===== src/rtl/ysyx_22040237_idu_stage.sv =====
// ysyx_22040237_idu_stage: decode stage between IFU and EXU with a RAW scoreboard
// and a halt latch for EBREAK/invalid encodings.
module ysyx_22040237_idu_stage #(
  parameter int XLEN = 64,
  parameter int PCW = 32,
  parameter logic [7:0] OP_NOP = 8'h00,
  parameter logic [7:0] OP_ADD = 8'h01
) (
  input  logic            clk,
  input  logic            rst,
  input  logic            if_valid,
  output logic            if_ready,
  input  logic [31:0]     if_inst,
  input  logic [PCW-1:0]  if_pc,
  input  logic            flush,
  output logic [4:0]      rs1_addr,
  output logic [4:0]      rs2_addr,
  input  logic [XLEN-1:0] rs1_data,
  input  logic [XLEN-1:0] rs2_data,
  input  logic            wb_valid,
  input  logic [4:0]      wb_rd,
  output logic            ex_valid,
  input  logic            ex_ready,
  output logic [7:0]      inst_opcode,
  output logic [XLEN-1:0] op1,
  output logic [XLEN-1:0] op2,
  output logic [PCW-1:0]  op1_jump,
  output logic [PCW-1:0]  op2_jump,
  output logic            is_jump,
  output logic [4:0]      rd_addr,
  output logic            rd_wen,
  output logic            inst_ebreak,
  output logic            invalid_inst
);
  logic [31:0] inst;
  logic [PCW-1:0] pc;
  logic stage_valid, halted;
  logic [31:0] sb, sb_set, sb_clr;
  logic [6:0] opc, f7;
  logic [2:0] f3;
  logic is_addi, is_add, is_lui, is_auipc, is_jal, is_jalr, is_ebreak, is_valid;
  logic [XLEN-1:0] imm_i, imm_u, imm_j, pc_x, d_op1, d_op2;
  logic [PCW-1:0] d_op1_jump, d_op2_jump;
  logic uses_rs1, uses_rs2, raw1, raw2, hazard, issue, load, d_wen;
  assign opc = inst[6:0];
  assign f3 = inst[14:12];
  assign f7 = inst[31:25];
  assign rs1_addr = inst[19:15];
  assign rs2_addr = inst[24:20];
  assign is_addi = opc == 7'b0010011 && f3 == 3'b000;
  assign is_add = opc == 7'b0110011 && f3 == 3'b000 && f7 == 7'b0000000;
  assign is_lui = opc == 7'b0110111;
  assign is_auipc = opc == 7'b0010111;
  assign is_jal = opc == 7'b1101111;
  assign is_jalr = opc == 7'b1100111 && f3 == 3'b000;
  assign is_ebreak = inst == 32'h00100073;
  assign is_valid = is_addi || is_add || is_lui || is_auipc || is_jal || is_jalr;
  assign imm_i = {{(XLEN-12){inst[31]}}, inst[31:20]};
  assign imm_u = {{(XLEN-32){inst[31]}}, inst[31:12], 12'b0};
  assign imm_j = {{(XLEN-21){inst[31]}}, inst[31], inst[19:12], inst[20], inst[30:21], 1'b0};
  assign pc_x = {{(XLEN-PCW){1'b0}}, pc};
  always_comb begin
    d_op1 = (is_addi || is_add) ? rs1_data : (is_auipc || is_jal || is_jalr) ? pc_x : '0;
    d_op2 = is_addi ? imm_i : is_add ? rs2_data : (is_lui || is_auipc) ? imm_u :
            (is_jal || is_jalr) ? XLEN'(4) : '0;
    d_op1_jump = is_jal ? pc : is_jalr ? rs1_data[PCW-1:0] : '0;
    d_op2_jump = is_jal ? imm_j[PCW-1:0] : is_jalr ? imm_i[PCW-1:0] : '0;
  end
  assign d_wen = is_valid && inst[11:7] != 5'd0;
  // A source is busy if its result is still outstanding or sits unaccepted in the output register
  assign uses_rs1 = is_addi || is_add || is_jalr;
  assign uses_rs2 = is_add;
  assign raw1 = uses_rs1 && rs1_addr != 5'd0 &&
                (sb[rs1_addr] || (ex_valid && rd_wen && rd_addr == rs1_addr));
  assign raw2 = uses_rs2 && rs2_addr != 5'd0 &&
                (sb[rs2_addr] || (ex_valid && rd_wen && rd_addr == rs2_addr));
  assign hazard = raw1 || raw2;
  assign issue = stage_valid && !halted && !flush && !hazard && (!ex_valid || ex_ready);
  assign if_ready = !halted && (!stage_valid || issue);
  assign load = if_valid && if_ready && !flush;
  assign sb_set = (ex_valid && ex_ready && rd_wen && !flush) ? (32'd1 << rd_addr) : 32'd0;
  assign sb_clr = wb_valid ? (32'd1 << wb_rd) : 32'd0;
  always_ff @(posedge clk or negedge rst) begin
    if (!rst) begin
      inst <= '0;
      pc <= '0;
      stage_valid <= 1'b0;
      halted <= 1'b0;
      sb <= '0;
      ex_valid <= 1'b0;
      inst_opcode <= OP_NOP;
      op1 <= '0;
      op2 <= '0;
      op1_jump <= '0;
      op2_jump <= '0;
      is_jump <= 1'b0;
      rd_addr <= '0;
      rd_wen <= 1'b0;
      inst_ebreak <= 1'b0;
      invalid_inst <= 1'b0;
    end else begin
      sb <= ((sb & ~sb_clr) | sb_set) & ~32'd1;
      if (issue && !is_valid) halted <= 1'b1;
      stage_valid <= (flush || halted) ? 1'b0 : load ? 1'b1 : issue ? 1'b0 : stage_valid;
      if (load) begin
        inst <= if_inst;
        pc <= if_pc;
      end
      ex_valid <= flush ? 1'b0 : issue ? 1'b1 : ex_ready ? 1'b0 : ex_valid;
      if (issue) begin
        inst_opcode <= is_valid ? OP_ADD : OP_NOP;
        op1 <= d_op1;
        op2 <= d_op2;
        op1_jump <= d_op1_jump;
        op2_jump <= d_op2_jump;
        is_jump <= is_jal || is_jalr;
        rd_addr <= inst[11:7];
        rd_wen <= d_wen;
        inst_ebreak <= is_ebreak;
        invalid_inst <= !is_valid && !is_ebreak;
      end
    end
  end
endmodule


===== config.mk =====
export PLATFORM = ihp-sg13g2
export DESIGN_NAME = ysyx_22040237_idu_stage
export DESIGN_NICKNAME = d
export VERILOG_FILES = /design/src/rtl/ysyx_22040237_idu_stage.sv
export SDC_FILE = /design/constraint.sdc
export NUM_CORES = 1
export LEC_CHECK = 0
export ABC_AREA = 1
export BUFFER_PORTS_ARGS = -buffer_cell sg13g2_buf_2
export CAP_MARGIN = 20
export CORE_MARGIN = 24
export CORE_UTILIZATION = 53
export CTS_CLUSTER_DIAMETER = 60
export CTS_CLUSTER_SIZE = 6
export DETAILED_ROUTE_END_ITERATION = 10
export GPL_TIMING_DRIVEN = 1
export PLACE_DENSITY = 0.88
export SYNTH_ARGS = -nofsm -noshare
export SYNTH_HDL_FRONTEND = slang
export SYNTH_SLANG_ARGS = --single-unit
export TNS_END_PERCENT = 20

===== constraint.sdc =====
create_clock -name clk -period 1.95 [get_ports clk]
set_clock_uncertainty 0.1 [all_clocks]
set_input_delay 0.39 -clock clk [delete_from_list [all_inputs] [get_ports clk]]
set_output_delay 0.39 -clock clk [all_outputs]
set_load 0.1 [all_outputs]

# Word level (Yosys, flattened, before mapping)
# Index checks and enable logic that the tools add are counted.
# word_totals
register_bits	307
wordCells	109
out_inout_bits	221
in_bits	203
# op_classes
n_shift	2
order_cmp	2
bitwise_logic	3
mux	23
eq_ne	9
n_reduce_logical	54
# ops
cell	n
64-bit 2-to-1 mux	4
32-bit 2-to-1 mux	7
1-bit by 5-bit left shift with 32-bit output (first input constant)	2
32-bit bitwise AND	1
32-bit by 21-bit == test with 1-bit output (second input constant)	1
32-bit inverter	1
32-bit OR	1
1-bit logical AND	24
1-bit logical OR	16
5-bit nonzero test	3
7-bit by 5-bit == test with 1-bit output (second input constant)	2
7-bit by 6-bit == test with 1-bit output (second input constant)	2
7-bit == test (second input constant)	2
5-bit by 6-bit less-than comparator with 1-bit output (second input constant)	2
1-bit binary-select mux with 5-bit select	2
5-bit == test	2
1-bit 2-to-1 mux	9
1-bit zero test	7
7-bit zero test	1
3-bit nonzero test	2
3-bit zero test	1
3-bit 2-to-1 mux	1

# Depth between registers and ports, before layout
# logic_depth
word_depth	17
ltp_mapped	20
depth_no_buf	17

# Worst setup path after synthesis
# Ideal clock, no wire load.
# synth_path
kind	register to output
from	reg rd_addr[1]
to	out if_ready
t_required_ps	1460
path_buffers	4
path_stages_with_launch	12
path_slack_ps	-626
arrival_ps	2086
path_cell_list	dfrbpq_1 > buf_1 > xor2_1 > a221oi_1 > nand4_1 > nand2_1 > nand2_1 > nand3_1 > buf_8 > buf_2 > buf_2 > a21oi_1
# synth_via
elab_chain_cells	10
# synth_rtl
element	line_no	rtl
from (decl)	30	output logic [4:0] rd_addr,
from (signal assigned)	117	rd_addr <= inst[11:7];
5-bit == test, on equally long branches	74, 76	
1-bit logical AND, on equally long branches	74, 76	
1-bit logical OR, on equally long branches	74, 76	
1-bit logical AND, on equally long branches	73, 75	
1-bit logical OR *	77	assign hazard = raw1 || raw2;
1-bit zero test *	78	assign issue = stage_valid && !halted && !flush && !hazard && (!ex_valid || ex_ready);
1-bit logical AND * (2 in series)	78	
1-bit logical OR *	79	assign if_ready = !halted && (!stage_valid || issue);
1-bit logical AND *	79	
to (decl)	12	output logic if_ready,
# Every way passes the cells marked *; elsewhere a longest branch is shown, timed or not.

# Worst setup path in the final report
# layout_path
from	reg inst[20]
to	out if_ready
# layout_via
elab_chain_cells	10
# layout_rtl
element	line_no	rtl
from (decl)	35	logic [31:0] inst;
from (signal assigned)	106	inst <= if_inst;
1-bit binary-select mux with 5-bit select / 5-bit == test (equally long branches)	76	(sb[rs2_addr] || (ex_valid && rd_wen && rd_addr == rs2_addr));
1-bit 2-to-1 mux (not written as such) / 1-bit logical AND (equally long branches)	76	
1-bit logical OR	76	
1-bit logical AND *	75	assign raw2 = uses_rs2 && rs2_addr != 5'd0 &&
1-bit logical OR *	77	
1-bit zero test *	78	
1-bit logical AND * (2 in series)	78	
1-bit logical OR *	79	
1-bit logical AND *	79	
# Every way passes the cells marked *; elsewhere a longest branch is shown, timed or not. The select of a mux whose other input is x is not followed.

==> flow_metrics.tcl <==
set metrics [dict create \
    gr-total-overflow 0 \
    finalSetupViolCount 247 \
    syn2layout_area_growth_pct 36.5 \
    synth_top_area_share_pct 55.7 \
    ctsHoldBuffers 0 \
    placedCellCount 2164 \
    yosys.area.top_type "dfrbpq_1" \
    pre_cts_ws_ps -475 \
    metal2Wirelength_um 40800 \
    cts_tree "built" \
    synth_area_leaders "dfrbpq_1, nand2_1, o21ai_1" \
    ir_worst_vdd_v 0.0185 \
    crit_fanout 7 \
    start_kind "register" \
    grt_usage_pct 14.3 \
    core_um2 47200 \
    relSlewSlack_pct 75.1 \
    fmax_mhz 444 \
    antennaDiodeCount 0 \
    power_leakage_nw 1130 \
    final_cell_mix "buf_2, nand2_1, dfrbpq_1, o21ai_1, buf_1" \
    cts_root_buffer "buf_8" \
    antenna_left 0 \
    arrival_ps 1760 \
    worstSetupPathType "reg -> out" \
    routed_wl_um 87800 \
    finalWeightedCongestion 0.649 \
    wl_per_cell_um 38.8 \
    die_h_um 267 \
    r2r_cells 22 \
    syn-mean-instance-area_um2 15.7 \
    grt_max_degree 9 \
    postSynthCellCount 1620 \
    dieWidth_um 267 \
    p_sw_share_pct 33.2 \
    start_util_pct 53.9 \
    clk_latency_ps 340 \
    outcome "finished with violations" \
    cts.sinks 289 \
    switching_power_w 0.00802 \
    slew_violations 0 \
    grt_pass1_vias 14615 \
    hold_viol 0 \
    power.internal_w 0.0161 \
    layout_commonest_cell "buf_2" \
    fp-row-count 57 \
    seqPwrFrac_pct 43.8 \
    cp_data_required_time_ps 1460 \
    metal4WireLength_um 10200 \
    dp_hpwl_um 61800 \
    cts.htree.levels 3 \
    worst_slack_ps -302 \
    clkPwrFrac_pct 27.7 \
    grt_setup_unrepaired "yes" \
    synth_ff_type "dfrbpq_1" \
    wl_metal3_um 36600 \
    min_path_type "in -> reg" \
    final_cells 2263 \
    tapCellCount 0 \
    remaining_drc_errors 0 \
    power_frac_comb_pct 28.5 \
    fin_nets 2451 \
    seq_area_frac_synth_pct 55.7 \
    powerDensity_nw_per_um2 696 \
    utilization_pct 73.5 \
    worst-slew-pin-transition_ps 625 \
    violations "negative setup slack" \
    num_vias 15964 \
    synth_area_um2 25400 \
    period_minus_slack_ps 2250 \
    portBuffers 416 \
    drt_iter0_markers 1668 \
    dr.pass1.iters 7 \
    antenna_found_initial 0 \
    cts_buffer_depth 3 \
    vias_per_cell 7.05 \
    clkTransAtPathRegs_ps 20 \
    cts_buffers 60 \
    yosysWarnings 1 \
    worstSetupEndpointType "output port" \
    drv_cap 0 \
    die_area_um2 71300 \
    synth_cell_types 31 \
    grt_pass1_wl_um 117000 \
    ys_seq_elements 289 \
    fin_setup_tns_ps -33240 \
    drive_above_1_share_pct 30.3 \
    drv_fanout 0 \
    io_pins 424 \
    min_period_over_period_pct 115 \
    holdPathStages 3 \
]
metal layers:
layer | share of wire, % | GRT usage, % | up-vias
Metal5 | 0.17 | 0.0478 | -
Metal4 | 12 | 1.97 | 23
Metal3 | 42 | 21.8 | 1249
Metal2 | 47 | 34.9 | 7733
Metal1 | - | - | 6959
registers in the layout, summed over array words and instances (netlist names):
| name | count |
|---|---|
| sb | 31 |
| pc | 32 |
| inst_ebreak | 1 |
| rd_addr | 5 |
| invalid_inst | 1 |
| op2 | 64 |
| op1_jump | 32 |
| stage_valid | 1 |
| op2_jump | 21 |
| inst | 32 |
| rd_wen | 1 |
| ex_valid | 1 |
| op1 | 64 |
| is_jump | 1 |
| halted | 1 |
| inst_opcode | 1 |
worst paths after layout:
check,from,to,slack (ps)
min reg2reg,op1[17],op1[17],190
min,if_pc[16],pc[16],130
max in group asynchronous,rst,op1_jump[28],700
max,inst[20],if_ready,-300
min in group asynchronous,rst,op2[40],270
max reg2reg,inst[20],pc[3],-300
synthesized netlist by cell type (3+ instances only):
master    number
buf_4         16
nand3_1      135
a221oi_1      22
nor2b_1        4
nand2b_1      12
a21oi_1       40
dfrbpq_1     289
buf_2         46
nor4_1         4
a22oi_1       82
nand4_1       24
o21ai_1      247
nor2_1        45
buf_1         90
inv_2          3
buf_8          5
nor3_1        16
and2_1        33
nor2_2         3
nand2_1      384
inv_1        108
cell families (layout without fill, tap and decap cells):
logic type / Yosys count / count (layout) / synth area share [%]
flip-flops: 289 / 289 / 55.7
AND/OR/NAND/NOR: 667 / 667 / 21.1
other: 1 / 7 / 0.0286
buffers and inverters: 269 / 906 / 8.03
XOR/XNOR: 2 / 2 / 0.114
AO/OA/AOI/OAI: 392 / 392 / 15.1
metrics by stage:
step,power (W),hold WS [ps],cell area (µm²)
6_report,0.0241,126,34700
3_5_place_dp,0.0168,180,30400
5_1_grt,0.0247,95.8,34700
3_3_place_gp,0.0166,176,30300
4_1_cts,0.0235,99.9,33400
2_1_floorplan,0.0150,170,25700
power groups by stage:
stage          sequential, W  clock (W)  combinational, W
6_report              0.0106    0.00668           0.00689
4_1_cts               0.0105    0.00659           0.00646
3_5_place_dp          0.0105          0           0.00627
2_1_floorplan         0.0122          0           0.00277
3_3_place_gp          0.0105          0           0.00613
5_1_grt               0.0106    0.00685           0.00718
layout make-up:
cell class,instances,area (µm²)
clock buffers,70,2810
clock inverters,7,50.8
fillers,1753,12500
inverters,112,646
multi-input cells,1061,9370
flip-flops and latches,289,14200
tie cells,7,50.8
repair buffers,717,7580
critical path: stages, from the launching register on:
cell and delay [ps]:
dfrbpq_2 200, buf_8 100, buf_16 80, a21oi_2 60, o21ai_1 60, a21oi_1 120, nor2_1 100, nand2_1 60
nand2_1 50, nand2_1 50, nand2_1 60, nand3_1 130, buf_8 110, a21oi_2 130, buf_16 130
what timing repair did:
item | 4_1_cts | 5_1_grt
setup buffers | 4 | 19
pin swaps | 8 | 90
resized for setup | 35 | 185
setup endpoints to repair | 142 | 231
endpoints found under the hold margin | 0 | 0
(Power assumes the default switching activity.)
